--- src/rtl/mem_access_if.sv ---
// SRAM-like data bus between the memory-access stage (master) and the data memory (slave).
interface mem_access_if;
  logic        req;
  logic        wr;
  logic [1:0]  size;
  logic [31:0] addr;
  logic [31:0] wdata;
  logic        addr_ok;
  logic        data_ok;
  logic [31:0] rdata;

  modport master (output req, wr, size, addr, wdata, input addr_ok, data_ok, rdata);
  modport slave  (input req, wr, size, addr, wdata, output addr_ok, data_ok, rdata);
endinterface

--- src/rtl/mem_access.sv ---
// Memory-access stage: issues loads/stores on the SRAM-like bus, stalls until done, extends load data.
// Optional feature: define MEM_ADDR_EXC_EN to trap misaligned halfword/word accesses (AdEL/AdES).
`ifndef ALUOP_BUS
`define ALUOP_BUS      7:0
`endif
`ifndef EXCEP_TYPE_BUS
`define EXCEP_TYPE_BUS 31:0
`endif
`ifndef EXE_LB_OP
`define EXE_LB_OP  8'b11100000
`define EXE_LH_OP  8'b11100001
`define EXE_LW_OP  8'b11100011
`define EXE_LBU_OP 8'b11100100
`define EXE_LHU_OP 8'b11100101
`define EXE_SB_OP  8'b11101000
`define EXE_SH_OP  8'b11101001
`define EXE_SW_OP  8'b11101011
`endif

module mem_access (
  input  logic                   clk,
  input  logic                   rst,
  input  logic                   exception,
  input  logic [`ALUOP_BUS]      mem_aluop,
  input  logic [`EXCEP_TYPE_BUS] mem_exception_type,
  input  logic                   mem_mem_to_reg,
  input  logic                   mem_ram_write_enable,
  input  logic [31:0]            mem_alu_data,
  input  logic [31:0]            mem_ram_write_data,
  mem_access_if.master           data,
  output logic                   data_stall,
  output logic [31:0]            mem_result,
  output logic                   addr_exc_load,
  output logic                   addr_exc_store,
  output logic [31:0]            bad_vaddr
);

  typedef enum logic [2:0] {IDLE, REQ, WAIT, DONE, DRAIN} state_t;

  state_t      state;
  logic        flush_q;
  logic [31:0] rdata_q;
  logic [31:0] addr_q;
  logic [31:0] wdata_q;
  logic [1:0]  size_q;
  logic        wr_q;

  logic        is_mem;
  logic        valid;
  logic        misaligned;
  logic [1:0]  cur_size;
  logic [31:0] cur_wdata;

  function automatic logic [1:0] op_size(input logic [`ALUOP_BUS] op);
    case (op)
      `EXE_LB_OP, `EXE_LBU_OP, `EXE_SB_OP: return 2'd0;
      `EXE_LH_OP, `EXE_LHU_OP, `EXE_SH_OP: return 2'd1;
      default:                             return 2'd2;
    endcase
  endfunction

  function automatic logic [31:0] store_data(input logic [`ALUOP_BUS] op, input logic [31:0] rt);
    case (op)
      `EXE_SB_OP: return {4{rt[7:0]}};
      `EXE_SH_OP: return {2{rt[15:0]}};
      default:    return rt;
    endcase
  endfunction

  // Little-endian lane select followed by sign or zero extension.
  function automatic logic [31:0] load_ext(input logic [`ALUOP_BUS] op, input logic [1:0] lo,
                                           input logic [31:0] w);
    logic [7:0]  b;
    logic [15:0] h;
    case (lo)
      2'd0:    b = w[7:0];
      2'd1:    b = w[15:8];
      2'd2:    b = w[23:16];
      default: b = w[31:24];
    endcase
    h = lo[1] ? w[31:16] : w[15:0];
    case (op)
      `EXE_LB_OP:  return {{24{b[7]}}, b};
      `EXE_LBU_OP: return {24'd0, b};
      `EXE_LH_OP:  return {{16{h[15]}}, h};
      `EXE_LHU_OP: return {16'd0, h};
      default:     return w;
    endcase
  endfunction

`ifdef MEM_ADDR_EXC_EN
  always_comb begin
    misaligned = 1'b0;
    case (mem_aluop)
      `EXE_LH_OP, `EXE_LHU_OP, `EXE_SH_OP: misaligned = mem_alu_data[0];
      `EXE_LW_OP, `EXE_SW_OP:              misaligned = |mem_alu_data[1:0];
      default:                             misaligned = 1'b0;
    endcase
  end
  assign addr_exc_load  = rst & mem_mem_to_reg & misaligned;
  assign addr_exc_store = rst & mem_ram_write_enable & misaligned;
  assign bad_vaddr      = (addr_exc_load | addr_exc_store) ? mem_alu_data : 32'd0;
`else
  assign misaligned     = 1'b0;
  assign addr_exc_load  = 1'b0;
  assign addr_exc_store = 1'b0;
  assign bad_vaddr      = 32'd0;
`endif

  assign is_mem    = mem_mem_to_reg | mem_ram_write_enable;
  assign valid     = is_mem & (mem_exception_type == '0) & ~exception & ~misaligned;
  assign cur_size  = op_size(mem_aluop);
  assign cur_wdata = store_data(mem_aluop, mem_ram_write_data);

  // Request fields come live from the inputs in IDLE and from the captured copy while retrying.
  always_comb begin
    data.req   = 1'b0;
    data.wr    = mem_ram_write_enable;
    data.size  = cur_size;
    data.addr  = mem_alu_data;
    data.wdata = cur_wdata;
    if (state == REQ) begin
      data.req   = rst;
      data.wr    = wr_q;
      data.size  = size_q;
      data.addr  = addr_q;
      data.wdata = wdata_q;
    end else if (state == IDLE) begin
      data.req   = rst & valid;
    end
  end

  always_comb begin
    case (state)
      DONE:    data_stall = 1'b0;
      DRAIN:   data_stall = rst & is_mem;
      default: data_stall = rst & valid;
    endcase
  end

  assign mem_result = (state == DONE && mem_mem_to_reg) ? load_ext(mem_aluop, mem_alu_data[1:0], rdata_q)
                                                        : mem_alu_data;

  always_ff @(posedge clk) begin
    if (state == IDLE) begin
      addr_q  <= mem_alu_data;
      wdata_q <= cur_wdata;
      size_q  <= cur_size;
      wr_q    <= mem_ram_write_enable;
    end
  end

  // A flush seen in REQ is remembered so the matching data_ok is drained, not delivered.
  always_ff @(posedge clk or negedge rst) begin
    if (!rst) begin
      state   <= IDLE;
      flush_q <= 1'b0;
      rdata_q <= 32'd0;
    end else begin
      case (state)
        IDLE: begin
          flush_q <= 1'b0;
          if (valid) state <= data.addr_ok ? WAIT : REQ;
        end
        REQ: begin
          if (exception)    flush_q <= 1'b1;
          if (data.addr_ok) state   <= WAIT;
        end
        WAIT: begin
          if (data.data_ok) begin
            flush_q <= 1'b0;
            if (flush_q | exception) begin
              state <= IDLE;
            end else begin
              rdata_q <= data.rdata;
              state   <= DONE;
            end
          end else if (flush_q | exception) begin
            state <= DRAIN;
          end
        end
        DONE:  state <= IDLE;
        DRAIN: begin
          if (data.data_ok) begin
            flush_q <= 1'b0;
            state   <= IDLE;
          end
        end
        default: state <= IDLE;
      endcase
    end
  end

endmodule

--- src/flat_wrapper.sv ---
// flat-port wrapper written by rule: the top's interface ports become plain ports
module mem_access_flat 
  (clk, rst, exception, mem_aluop, mem_exception_type, mem_mem_to_reg, mem_ram_write_enable, mem_alu_data, mem_ram_write_data, data_stall, mem_result, addr_exc_load, addr_exc_store, bad_vaddr, data_req, data_wr, data_size, data_addr, data_wdata, data_addr_ok, data_data_ok, data_rdata);
  mem_access_if data_i ();
  input  logic clk;
  input  logic rst;
  input  logic exception;
  input  logic [`ALUOP_BUS] mem_aluop;
  input  logic [`EXCEP_TYPE_BUS] mem_exception_type;
  input  logic mem_mem_to_reg;
  input  logic mem_ram_write_enable;
  input  logic [31:0] mem_alu_data;
  input  logic [31:0] mem_ram_write_data;
  output logic data_stall;
  output logic [31:0] mem_result;
  output logic addr_exc_load;
  output logic addr_exc_store;
  output logic [31:0] bad_vaddr;
  output wire logic [$bits(data_i.req)-1:0] data_req;
  output wire logic [$bits(data_i.wr)-1:0] data_wr;
  output wire logic [$bits(data_i.size)-1:0] data_size;
  output wire logic [$bits(data_i.addr)-1:0] data_addr;
  output wire logic [$bits(data_i.wdata)-1:0] data_wdata;
  input wire logic [$bits(data_i.addr_ok)-1:0] data_addr_ok;
  input wire logic [$bits(data_i.data_ok)-1:0] data_data_ok;
  input wire logic [$bits(data_i.rdata)-1:0] data_rdata;
  assign data_req = data_i.req;
  assign data_wr = data_i.wr;
  assign data_size = data_i.size;
  assign data_addr = data_i.addr;
  assign data_wdata = data_i.wdata;
  assign data_i.addr_ok = data_addr_ok;
  assign data_i.data_ok = data_data_ok;
  assign data_i.rdata = data_rdata;
  mem_access u_core (.clk(clk), .rst(rst), .exception(exception), .mem_aluop(mem_aluop), .mem_exception_type(mem_exception_type), .mem_mem_to_reg(mem_mem_to_reg), .mem_ram_write_enable(mem_ram_write_enable), .mem_alu_data(mem_alu_data), .mem_ram_write_data(mem_ram_write_data), .data(data_i), .data_stall(data_stall), .mem_result(mem_result), .addr_exc_load(addr_exc_load), .addr_exc_store(addr_exc_store), .bad_vaddr(bad_vaddr));
endmodule
--- config.mk ---
export PLATFORM = asap7
export DESIGN_NAME = mem_access_flat
export DESIGN_NICKNAME = d
export VERILOG_FILES = /design/src/rtl/mem_access_if.sv /design/src/rtl/mem_access.sv /design/src/flat_wrapper.sv
export SDC_FILE = /design/constraint.sdc
export NUM_CORES = 1
export LEC_CHECK = 0
export BUFFER_PORTS_ARGS = -buffer_cell BUFx2_ASAP7_75t_R
export CAP_MARGIN = 20
export CELL_PAD_IN_SITES_DETAIL_PLACEMENT = 1
export CELL_PAD_IN_SITES_GLOBAL_PLACEMENT = 2
export CORE_MARGIN = 1
export CORE_UTILIZATION = 33
export CORNER = TC
export DETAILED_ROUTE_END_ITERATION = 12
export PLACE_DENSITY_LB_ADDON = 0.1
export SLEW_MARGIN = 15
export SYNTH_ARGS = -nofsm -noshare
export SYNTH_HDL_FRONTEND = slang
export SYNTH_SLANG_ARGS = --single-unit
export TNS_END_PERCENT = 30
--- constraint.sdc ---
# times in ps, capacitances in fF
create_clock -name clk -period 504 [get_ports clk]
set_input_delay 100.8 -clock clk [delete_from_list [all_inputs] [get_ports clk]]
set_output_delay 100.8 -clock clk [all_outputs]
set_load 0.5 [all_outputs]
==> After elaboration in Yosys (flattened, before gate mapping) <==
Cells that the tools add are included.
W data, S select, Z words.
{ "word_totals": {"register_bits": 103, "in_bits": 143, "out_inout_bits": 135, "word_cells": 68} }
{ "op_classes": {"eq_ne": 18, "muxes": 24, "n_bitwise": 8, "reduce_logical": 11} }
{ "op_table": {"columns": ["op", "n"], "rows": [
  ["$pmux W32 S4", 1],
  ["$mux W32", 3],
  ["$pmux W32 S2", 1],
  ["$eq A8 B8 Y1 const B", 6],
  ["$logic_not A32 Y1", 1],
  ["$pmux W8 S3", 1],
  ["$mux W16", 1],
  ["$mux W3", 5],
  ["$pmux W3 S4", 1],
  ["$eq A3 B2 Y1 const B", 2],
  ["$mux W2", 3],
  ["$ne A2 B2 Y1 const B", 3],
  ["$reduce_and A3 Y1", 2],
  ["$reduce_or A3 Y1", 2],
  ["$mux W1", 5],
  ["$and A1 B1 Y1", 4],
  ["$ne A2 B1 Y1 const B", 2],
  ["$pmux W2 S2", 1],
  ["$reduce_and A4 Y1", 1],
  ["$eq A3 B1 Y1 const B", 1],
  ["$eq A3 B3 Y1 const B", 1],
  ["$logic_not A3 Y1", 1],
  ["$ne A3 B2 Y1 const B", 1],
  ["$pmux W1 S3", 1],
  ["9 further kinds", 11]
]} }

==> Longest topological paths before layout <==
Gate-level depths: netlist (run 1).
{ "depth": {"ltp_word": 6, "mapped_depth": 7, "mapped_depth_nobuf": 5} }

==> Worst setup path before layout (run 1) <==
OpenSTA, ideal clock, no wires.
{ "synth_path": {"path_type": "input -> output", "from": "input mem_exception_type[31]", "to": "output data_stall", "arrival_ps": 280.3, "required_ps": 403.2, "slack_ps": 122.9, "path_stages": 5, "path_buffers": 0, "cell_sequence": "OR4x1 > OR5x1 > OR4x1 > OAI22x1 > AND4x2"} }
{ "synth_between": {"elab_chain_len": 5} }
{ "synth_rtl": {"columns": ["element", "line", "rtl"], "rows": [
  ["start: declaration", "flat_wrapper.sv:9", "input logic [`EXCEP_TYPE_BUS] mem_exception_type;"],
  ["$logic_not A32 Y1", "mem_access.sv:111", "assign valid = is_mem & (mem_exception_type == '0) & ~exception & ~misaligned;"],
  ["$and A1 B1 Y1 (2 in a row)", "mem_access.sv:111", null],
  ["$and A1 B1 Y1", "mem_access.sv:137", "default: data_stall = rst & valid;"],
  ["$pmux W1 S2", "mem_access.sv:134", "case (state)"],
  ["end: declaration", "flat_wrapper.sv:14", "output logic data_stall;"]
]} }
No other way between the ends.

==> Worst setup path after layout (run 1) <==
{ "layout_path": {"from": "register u_core.state[0]", "to": "output mem_result[19]"} }
{ "layout_between": {"elab_chain_len": 3} }
{ "layout_rtl": {"columns": ["element", "line", "rtl"], "rows": [
  ["start: declaration", "mem_access.sv:40", "state_t state;"],
  ["start signal: assignment", "mem_access.sv:163", "if (valid) state <= data.addr_ok ? WAIT : REQ;"],
  ["$eq A3 B2 Y1", "mem_access.sv:141", "assign mem_result = (state == DONE && mem_mem_to_reg) ? load_ext(mem_aluop, mem_alu_data[1:0], rdata_q)"],
  ["$logic_and A1 B1 Y1", "mem_access.sv:141", null],
  ["$mux W32", "mem_access.sv:141", null],
  ["end: declaration", "flat_wrapper.sv:15", "output logic [31:0] mem_result;"]
]} }
No other way between the ends.

==> out/qor.csv, run 1 <==
stage;metric;value;unit
run_status;outcome;complete, no violations;
layout;post_route_cells_drive_above_1_share;0.4158;
worst_setup_path;cp.required;403;ps
grt;global_route.usage.total;0.09601;
placed_design;final_replace_weighted_congestion;0.5790;
synthesis;synth_top_flop_cell;DFFHQNx1_ASAP7_75t_R;
sta;timing.final.hold_violations;0;
worst_setup_path;critical_path.slowest_cell;DFFASRHQNx1_ASAP7_75t_R;
sta;timing.fmax;2.043;GHz
drt;detailedRoute.firstIterationViolations;208;
synthesis;synth-async-reset-ratio;0.3495;
drt;dr.pass1.iters;5;
worst_setup_path;timing.rr.end;u_core.rdata_q[10];
floorplanning;die_height;19.24;um
sta;tns;0;ps
clocking;cts_made_buffers;9;
sta;relSlewSlack;0.4415;
worst_setup_path;r2r_slack;147;ps
synthesis;synthesis.area_per_instance;0.1206;um^2
sta;worst_max_slew_pin_slew;178.7;ps
layout;seq_area;33.18;um^2
layout;num-fill-cells;2025;
worst_setup_path;critPathMaxStageDelay;90;ps
clocking;tritoncts;done;
sta;rsz0062_at_grt;no;
synthesis;post_synth_inst_count;813;
power;power.density;9886;nW/um^2
floorplanning;die_x;19.24;um
power;leakagePower;0.09290;uW
drt;number_of_design_rule_violations_left_after_detail_routing;0;
worst_setup_path;cp-end-kind;output port;
clocking;root_buffer;BUFx4_ASAP7_75t_R;
floorplanning;floorplan.rows;63;
worst_setup_path;cp_cell_sequence;INVx1 > AND2x2 > AND3x1 > BUFx3 > OA22x2 > BUFx2;
placed_design;placement.io_buffers;243;
synthesis;yosysSeqAreaShare;0.3385;
grt;grt_start_max_net_pins;50;
synthesis;synth.distinct_cells;38;
layout;fin_util;0.4058;
sta;report.final.slew_viol_count;0;
synthesis;synth_seq_cells;103;
sta;timing.final.crit_share;0.9714;
drt;total_wire_length_after_detailed_routing;2987;um
drt;routed-via-count;8176;
worst_setup_path;timing.critical_path.fanout_max;22;
sta;final.min_clock_period;489.6;ps
clocking;clk_transition_reported_paths;32;ps
sta;finClkSkew;5.198;ps
grt;global_route_wire_length_before_repair;4406;um
grt;grt_pass1_vias;7930;
sta;finalWorstSetupSlack;14.40;ps
synthesis;synth_area;98.04;um^2
worst_setup_path;setup.worst_path.start;u_core.state[0];
worst_setup_path;ff2ff_path_depth;5;
clocking;numClockSinks;103;
layout;fin_nets;1201;
synthesis;synthTopCellsByArea;DFFHQNx1_ASAP7_75t_R (20%), AO21x1_ASAP7_75t_R (15%), DFFASRHQNx1_ASAP7_75t_R (14%), NOR2x1_ASAP7_75t_R (11%), OA21x2_ASAP7_75t_R (6.4%);
layout;area_growth_synth_to_finish;20.90;%
synthesis;synth-warning-count;1;
placed_design;hpwl;2373;um
clocking;clk-insertion-delay-late;69;ps
floorplanning;floorplan.core_area;292.1;um^2
floorplanning;top_level_pins;278;
clocking;clk_path_buf_depth;2;
worst_setup_path;worst-path-buf-inv;3;
flow_run;cap_viol_max_count;0;
drt;routed_wire_length_per_instance;2.512;um
floorplanning;start_util;0.3356;
synthesis;cell_accounting_for_the_most_synthesized_area;DFFHQNx1_ASAP7_75t_R;
power;worst_ir_drop_on_vdd;0.002173;V
layout;antennaDiodeCount;0;
floorplanning;die_area;370.0;um^2
drt;vias_per_cell;6.876;
worst_setup_path;worstPathArrival;389;ps
worst_setup_path;critical_path.startpoint_type;register;
synthesis;synth_top_area_share;0.1993;
layout;multiInputGateArea;55.56;um^2
sta;setup_viol;0;
placed_design;place_ws;55.37;ps
worst_setup_path;cpLargestDelayFamily;buffers and inverters;
grt;total_congestion_overflow_after_global_routing;0;
drt;antenna_violating_nets_post_route;0;
clocking;cts_htree_levels;3;
worst_setup_path;worstReg2RegStart;u_core.state[2];
worst_setup_path;worstSetupPathType;register to output port;
worst_hold_path;worstHoldPathType;primary input to async pin;
## per-stage QoR
stage	total power, uW	hold WS (ps)	cells	instance area, um^2
finish	1172	18.83	1189	118.5
global route	1218	14.73	1189	118.5
CTS	1180	16.86	1189	118.5
detailed placement	1045	54.58	1173	116.8
global placement	1043	54.30	1173	116.8
floorplan	937.1	53.08	881	101.0
## registers in the layout, summed over array words and instances (netlist names)
| name | count |
|---|---|
| u_core.wr_q | 1 |
| u_core.rdata_q | 32 |
| u_core.state | 3 |
| u_core.flush_q | 1 |
| u_core.size_q | 2 |
| u_core.wdata_q | 32 |
| u_core.addr_q | 32 |
## area by class of cell
| class | instances | share of cell area |
|---|---|---|
| inverter | 35 | 0.01341 |
| tap | 126 | 0.03100 |
| clock buffer | 11 | 0.01046 |
| clock inverter | 5 | 0.004183 |
| multi-input combinational | 576 | 0.4688 |
| timing repair buffer | 263 | 0.1663 |
| sequential | 103 | 0.2800 |
| tie | 70 | 0.02583 |
## logic make-up (layout without fill, tap and decap cells)
logic type / Yosys count / in the layout / share of synthesized area
compound gates: 296 / 296 / 0.3086
flops: 103 / 103 / 0.3385
other cells: 2 / 70 / 0.0008923
buf+inv: 132 / 314 / 0.09384
simple gates: 280 / 280 / 0.2582
## layer usage
metal	track usage	wire, um	vias up
M6	0	0	0
M2	0.2196	1239	4379
M5	0.03439	184	0
M3	0.1865	1351	433
M7	0	0	-
M4	0.02990	211	181
M1	-	-	3183
## report_power, final
group / switching (uW) / total (uW) / internal (uW) / leakage [uW]
logic: 248 / 490 / 242 / 0.0694
registers: 108 / 540 / 432 / 0.0214
clock network: 91.5 / 142 / 50.4 / 0.00213
total: 447 / 1170 / 724 / 0.0929
## synth_stat cells (all sizes together), types with 3 or more instances
library cell,n
OA211,20
OR4,12
AO22,4
OAI22,8
NOR2,125
OA22,25
AND3,6
OAI21,4
AND2,43
OR5,3
NAND2,53
OR3,22
INV,35
AND4,14
DFFHQN,67
AO21,166
OA21,61
BUF,97
DFFASRHQN,36
## what timing repair did
action | 4_1_cts | 5_1_grt
endpoints found under the setup margin | 0 | 1
setup buffers | 0 | 0
gates resized for setup | 0 | 1
hold buffers | 0 | 0
## worst max path at each step
stage                                 to  slack, ps  depth (start not counted)
final                     mem_result[19]         14                          6
after global routing      mem_result[16]        0.6                          6
after CTS                 mem_result[19]         15                          6
after detailed placement   mem_result[8]         55                          7
after global placement    mem_result[10]         57                          7
after floorplan               data_stall        123                          5
## placed cells by master (no fill, tap or decap), types with 16 or more instances in the layout
master	count
TIEHIx1_ASAP7_75t_R	36
TIELOx1_ASAP7_75t_R	34
DFFHQNx1_ASAP7_75t_R	67
NAND2x1_ASAP7_75t_R	53
AND2x2_ASAP7_75t_R	43
OA22x2_ASAP7_75t_R	25
OR3x1_ASAP7_75t_R	22
OA21x2_ASAP7_75t_R	61
DFFASRHQNx1_ASAP7_75t_R	36
OA211x2_ASAP7_75t_R	20
BUFx2_ASAP7_75t_R	243
AO21x1_ASAP7_75t_R	164
INVx1_ASAP7_75t_R	33
NOR2x1_ASAP7_75t_R	125
BUFx3_ASAP7_75t_R	16
Note: power is estimated with default switching activity, not from simulation.
==> inputs of run 2 (changes only) <==
Settings changed: CORE_ASPECT_RATIO set to 1.1.
==> run 2 against run 1 <==
Effect of this change:
- non-clock buffer count is 2 higher
- combinational power shrank 1%
- sequential share of layout area decreased by 0.14 points
- global-route usage about the same
- cell count increased by 0.67%
- first-iteration DRC count increased by 12%
- clock power increased by 8%
- routed wire length grew 1.0%
- largest power group unchanged
- highest routed layer unchanged
==> out/qor.csv, run 2 (synthesized netlist as in run 1, its figures left out) <==
stage;metric;value;unit;change
sta;finalWorstSetupSlack;23.07;ps;+8.665 ps
worst_setup_path;worst_setup_path_endpoint;data_addr[20];;
worst_setup_path;critPathMaxStageDelay;102;ps;+12 ps
placed_design;place_ws;53.23;ps;-2.143 ps
power;power.density;9904;nW/um^2;+0.19%
worst_setup_path;setup.worst_path.start;u_core.state[2];;
clocking;numClockSinks;103;;unchanged
drt;wl_m4;256;um;+21%
drt;routed_wire_length_per_instance;2.521;um;+0.36%
grt;grt_start_max_net_pins;79;;+58%
worst_setup_path;worstPathArrival;380;ps;-9 ps
power;leakagePower;0.09378;uW;+0.95%
drt;antenna_violating_nets_post_route;0;;unchanged
floorplanning;floorplan.rows;66;;+4.8%
drt;vias_per_cell;6.815;;-0.89%
floorplanning;top_level_pins;278;;unchanged
placed_design;final_replace_weighted_congestion;0.5586;;-3.5%
clocking;clk-insertion-delay-late;68;ps;about the same
worst_setup_path;timing.rr.end;u_core.rdata_q[5];;
drt;m3RoutedLength;1434;um;+6.1%
layout;top_regs;u_core.addr_q: 32 flops, u_core.rdata_q: 32 flops, u_core.wdata_q: 32 flops;;
worst_hold_path;worst_min_delay_path_startpoint;data_addr_ok;;
sta;relSlewSlack;0.5266;;+0.08511
clocking;root_buffer;BUFx4_ASAP7_75t_R;;
layout;fin_nets;1203;;+0.17%
sta;timing.final.hold_violations;0;;unchanged
drt;routed-via-count;8158;;-0.22%
worst_hold_path;worstHoldPathType;primary input to register;;
sta;worst_max_slew_pin_slew;151.5;ps;-27.24 ps
worst_setup_path;cpLargestDelayFamily;flip-flops;;
grt;grt_pass1_vias;7991;;+0.77%
sta;final.min_clock_period;480.9;ps;-8.665 ps
worst_setup_path;worstSetupPathType;register to output port;;
drt;number_of_design_rule_violations_left_after_detail_routing;0;;unchanged
worst_setup_path;cp.required;403;ps;about the same
layout;fin_util;0.4085;;+0.002781
sta;finClkSkew;4.127;ps;-1.071 ps
layout;area_growth_synth_to_finish;21.51;%;
placed_design;hpwl;2366;um;-0.28%
layout;num-fill-cells;1980;;-2.2%
sta;timing.final.crit_share;0.9542;;-0.01719
layout;mostFrequentLayoutCells;BUFx2_ASAP7_75t_R (244), AO21x1_ASAP7_75t_R (164), NOR2x1_ASAP7_75t_R (125);;
run_status;outcome;complete, no violations;;
worst_setup_path;critical_path.startpoint_type;register;;
clocking;cts_htree_levels;3;;unchanged
worst_setup_path;r2r_slack;178;ps;+31 ps
drt;m2_length;1123;um;-9.4%
sta;report.final.slew_viol_count;0;;unchanged
clocking;ctsHoldBuffers;0;;unchanged
sta;rsz0062_at_grt;no;;
floorplanning;die_height;20.08;um;+4.4%
floorplanning;start_util;0.3362;;+0.0006043
layout;mostFrequentLayoutCell;BUFx2_ASAP7_75t_R;;
worst_setup_path;worstReg2RegStart;u_core.state[2];;
placed_design;placement.io_buffers;243;;unchanged
clocking;clk_transition_reported_paths;32;ps;about the same
clocking;tritoncts;done;;
drt;dr.pass1.iters;4;;-1
floorplanning;die_area;370.1;um^2;about the same
sta;setup_viol;0;;unchanged
worst_setup_path;critical_path.slowest_cell;DFFASRHQNx1_ASAP7_75t_R;;
worst_setup_path;cp-end-kind;output port;;
clocking;cts_made_buffers;9;;unchanged
grt;global_route.usage.total;0.09618;;+0.0001610
layout;post_route_cells_drive_above_1_share;0.4178;;+0.002036
worst_setup_path;timing.critical_path.fanout_max;48;;+120%
floorplanning;die_x;18.43;um;-4.2%
grt;total_congestion_overflow_after_global_routing;0;;unchanged
flow_run;cap_viol_max_count;0;;unchanged
sta;timing.fmax;2.079;GHz;+1.8%
worst_setup_path;cp_cell_sequence;INVx4 > OR3x1 > BUFx6f > NOR2x1 > AO21x1 > BUFx2;;
grt;global_route_wire_length_before_repair;4452;um;+1.0%
drt;total_wire_length_after_detailed_routing;3018;um;+1.0%
worst_setup_path;worst-path-buf-inv;3;;unchanged
clocking;clk_path_buf_depth;2;;unchanged
worst_setup_path;critical_path_cell_count;6;;unchanged
power;worst_ir_drop_on_vdd;0.004033;V;+86%
drt;detailedRoute.firstIterationViolations;233;;+12%
floorplanning;floorplan.core_area;291.6;um^2;-0.18%
layout;antennaDiodeCount;0;;unchanged
sta;tns;0;ps;unchanged
worst_setup_path;ff2ff_path_depth;5;;unchanged
## run 2: where the power goes
group	leakage (uW)	switching, uW	internal [uW]	total, uW
clock	0.00251	87.7	65.6	153
sequential	0.0214	110	432	542
combinational	0.0699	242	242	485
total	0.0938	440	740	1180
## run 2: repair_timing
| action | in CTS | in global routing |
|---|---|---|
| endpoints found under the hold margin | 0 | 0 |
| gates cloned | 0 | 0 |
| gates resized for setup | 2 | 1 |
| setup buffers | 0 | 2 |
| endpoints found under the setup margin | 8 | 45 |
## run 2: cell type report
class | count | area, um^2 | share of cell area
Clock buffer | 13 | 1.662 | 0.01395
Multi-Input combinational cell | 576 | 55.58 | 0.4666
Timing Repair Buffer | 265 | 19.90 | 0.1671
Sequential cell | 103 | 33.18 | 0.2786
Inverter | 35 | 1.589 | 0.01334
Tap cell | 132 | 3.849 | 0.03231
Tie cell | 70 | 3.062 | 0.02570
Clock inverter | 3 | 0.2916 | 0.002448
## run 2: how the worst min path moves through the flow
| stage | to | cells past startpoint | slack (ps) |
|---|---|---|---|
| finish | u_core.state[0] | 2 | 40 |
| global route | u_core.state[0] | 2 | 36 |
| CTS | u_core.state[0] | 2 | 37 |
| detailed placement | u_core.size_q[1] | 1 | 55 |
| global placement | u_core.size_q[1] | 1 | 54 |
| floorplan | u_core.size_q[1] | 1 | 53 |
## run 2: routing by layer
| layer | up-vias | global-route usage | share of wire |
|---|---|---|---|
| M1 | 3187 | - | - |
| M2 | 4353 | 0.1960 | 0.37 |
| M3 | 439 | 0.1961 | 0.48 |
| M4 | 179 | 0.03841 | 0.085 |
| M5 | 0 | 0.03932 | 0.067 |
| M6 | 0 | 0 | 0 |
| M7 | - | 0 | 0 |
## run 2: through the flow
stage / power [uW] / area, um^2 / hold WS [ps] / cells
5_1_grt: 1226 / 119.1 / 36.15 / 1197
2_1_floorplan: 937.1 / 101.0 / 53.08 / 881
4_1_cts: 1187 / 118.9 / 37.27 / 1195
3_3_place_gp: 1037 / 116.9 / 54.50 / 1179
3_5_place_dp: 1038 / 116.9 / 54.94 / 1179
6_report: 1180 / 119.1 / 40.08 / 1197
==> inputs of run 3 (changes only) <==
Settings changed: CELL_PAD_IN_SITES_DETAIL_PLACEMENT 1 to 0, CELL_PAD_IN_SITES_GLOBAL_PLACEMENT 2 to 1, CORE_UTILIZATION 33 to 42.
==> run 3 against run 2 <==
Effect of this change:
- clock-buffer cell count is 1 lower
- register-to-register slack hardly changed
- total power hardly changed
- clock skew is 0.49 ps higher
- setup slack better by 15 ps
- critical path depth stayed put
- first-iteration DRC count is 13% lower
- sequential power is 0.9% lower
- cell area is 0.15% lower
- critical endpoint is now data_wdata[3]
==> out/qor.csv, run 3 (synthesized netlist as in run 1, its figures left out) <==
stage;metric;value;unit;change
clocking;tritoncts;done;;
power;worst_ir_drop_on_vdd;0.003806;V;-5.6%
placed_design;place_ws;73.79;ps;+20.56 ps
drt;number_of_design_rule_violations_left_after_detail_routing;0;;unchanged
sta;timing.fmax;2.146;GHz;+3.2%
power;seq_power_share;0.455;;-0.004
sta;finClkSkew;4.613;ps;+0.4859 ps
floorplanning;die_area;298.6;um^2;-19%
power;netSwitchingPower;437.3;uW;-0.62%
clocking;cts_htree_levels;3;;unchanged
drt;antenna_violating_nets_post_route;0;;unchanged
layout;top_regs;u_core.addr_q: 32 flops, u_core.rdata_q: 32 flops, u_core.wdata_q: 32 flops;;
grt;grt_pass1_vias;7659;;-4.2%
clocking;clk-insertion-delay-late;68;ps;about the same
worst_setup_path;worst-path-buf-inv;3;;unchanged
worst_setup_path;timing.critical_path.fanout_max;57;;+19%
power;power_switching_share;0.3708;;-0.002130
drt;detailedRoute.firstIterationViolations;202;;-13%
sta;tns;0;ps;unchanged
sta;worst_max_slew_pin_slew;127.1;ps;-24.35 ps
grt;global_route_wire_length_before_repair;3984;um;-11%
worst_setup_path;critPathMaxStageDelay;71;ps;-31 ps
worst_setup_path;critical_path.slowest_cell;DFFASRHQNx1_ASAP7_75t_R;;
drt;routed-via-count;8116;;-0.51%
sta;final.min_clock_period;466.0;ps;-14.92 ps
drt;routed_wire_length_per_instance;2.269;um;-10%
power;power.density;9914;nW/um^2;about the same
placed_design;hpwl;2090;um;-12%
sta;finalWorstSetupSlack;37.98;ps;+14.92 ps
layout;post_route_cells_drive_above_1_share;0.4174;;about the same
power;clock_power_share;0.133;;+0.003
drt;wl_m4;229;um;-11%
clocking;cts_made_buffers;9;;unchanged
worst_setup_path;critical_path.startpoint_type;register;;
power;combinationalPowerShare;0.412;;about the same
worst_setup_path;cp-end-kind;output port;;
clocking;root_buffer;BUFx4_ASAP7_75t_R;;
worst_setup_path;cpLargestDelayFamily;buffers and inverters;;
floorplanning;die_x;16.57;um;-10%
worst_setup_path;cp.required;403;ps;about the same
floorplanning;top_level_pins;278;;unchanged
drt;m2_length;1009;um;-10%
flow_run;cap_viol_max_count;0;;unchanged
drt;total_wire_length_after_detailed_routing;2687;um;-11%
sta;timing.final.hold_violations;0;;unchanged
layout;mostFrequentLayoutCell;BUFx2_ASAP7_75t_R;;
layout;finalInstanceArea;118.9;um^2;-0.15%
drt;topRoutingLayerUsed;M5;;
layout;antennaDiodeCount;0;;unchanged
floorplanning;floorplan.rows;59;;-11%
sta;holdWs;21.30;ps;-18.78 ps
worst_setup_path;worstSetupPathType;register to output port;;
worst_setup_path;worstPathArrival;365;ps;-15 ps
sta;relSlewSlack;0.6027;;+0.07608
run_status;outcome;complete, no violations;;
placed_design;final_replace_weighted_congestion;0.5926;;+6.1%
drt;vias_per_cell;6.855;;+0.58%
sta;rsz0062_at_grt;no;;
placed_design;post_dp_cell_area;116.6;um^2;-0.30%
floorplanning;floorplan.core_area;231.4;um^2;-21%
drt;m3RoutedLength;1289;um;-10%
layout;mostFrequentLayoutCells;BUFx2_ASAP7_75t_R (243), AO21x1_ASAP7_75t_R (164), NOR2x1_ASAP7_75t_R (125);;
grt;global_route.usage.total;0.1053;;+0.009088
clocking;clk_path_buf_depth;2;;unchanged
power;internal_power;741.8;uW;+0.29%
drt;dr.pass1.iters;4;;unchanged
grt;total_congestion_overflow_after_global_routing;0;;unchanged
sta;report.final.slew_viol_count;0;;unchanged
placed_design;placement.io_buffers;243;;unchanged
worst_hold_path;worstHoldPathType;primary input to async pin;;
sta;timing.final.crit_share;0.9246;;-0.02959
sta;setup_viol;0;;unchanged
floorplanning;die_height;18.02;um;-10%
layout;fin_nets;1204;;+0.083%
clocking;clk_transition_reported_paths;32;ps;about the same
grt;grt_start_max_net_pins;58;;-27%
clocking;numClockSinks;103;;unchanged
layout;area_growth_synth_to_finish;21.33;%;
floorplanning;start_util;0.4237;;+0.08743
clocking;ctsHoldBuffers;0;;unchanged
worst_setup_path;cp_cell_sequence;INVx1 > OR3x1 > BUFx6f > NOR2x1 > AO21x1 > BUFx2;;
power;leakagePower;0.09422;uW;+0.47%
## run 3: through the flow
step,utilization,power (uW),cells
final,0.5140,1179,1184
after floorplan,-,937.1,881
after global placement,0.5039,1031,1165
after detailed placement,0.5039,1031,1165
after CTS,0.5129,1184,1181
after global routing,0.5140,1224,1184
## run 3: area by class of cell
class | count | area, um^2
inverters | 35 | 1.589
well taps | 118 | 3.441
repair buffers | 266 | 20.02
flip-flops and latches | 103 | 33.18
fillers | 1371 | 112.5
multi-input cells | 576 | 55.56
tie cells | 70 | 3.062
clock inverters | 4 | 0.4082
clock buffers | 12 | 1.677
## run 3: worst paths after layout
check | end | startpoint | cells past startpoint | slack [ps]
min in group clk | u_core.state[0] | data_addr_ok | 2 | 40
worst min-delay path | u_core.flush_q | rst | 1 | 21
worst max-delay path | data_wdata[3] | u_core.state[1] | 6 | 38
max in group asynchronous | u_core.rdata_q[5] | rst | 2 | 396
worst min register to register | u_core.size_q[1] | u_core.size_q[1] | 1 | 54
worst max register to register | u_core.addr_q[25] | u_core.state[2] | 5 | 178
## run 3: per-layer routing
metal  up-vias  global-route usage
M1        3189                   -
M2        4273              0.2247
M3         476              0.2135
M4         178             0.03850
M5           0             0.03828
M6           0                   0
M7           -                   0
## run 3: power groups by stage
stage               combinational (uW)  clock [uW]  sequential (uW)
finish                             485         157              537
floorplan                          404           0              534
global placement                   480           0              550
global route                       513         167              544
CTS                                484         160              540
detailed placement                 481           0              550
## run 3: timing repair
item	in CTS	in global routing
endpoints found under the setup margin	0	22
gates resized for setup	0	0
setup buffers	0	3
hold endpoints to repair	0	0
## run 3: worst register-to-register path: stages (launching register included)
cell and delay [ps]:
DFFASRHQNx1_ASAP7_75t_R 78, BUFx3_ASAP7_75t_R 34, AND3x1_ASAP7_75t_R 75, BUFx3_ASAP7_75t_R 79, NOR2x1_ASAP7_75t_R 35, AO21x1_ASAP7_75t_R 26
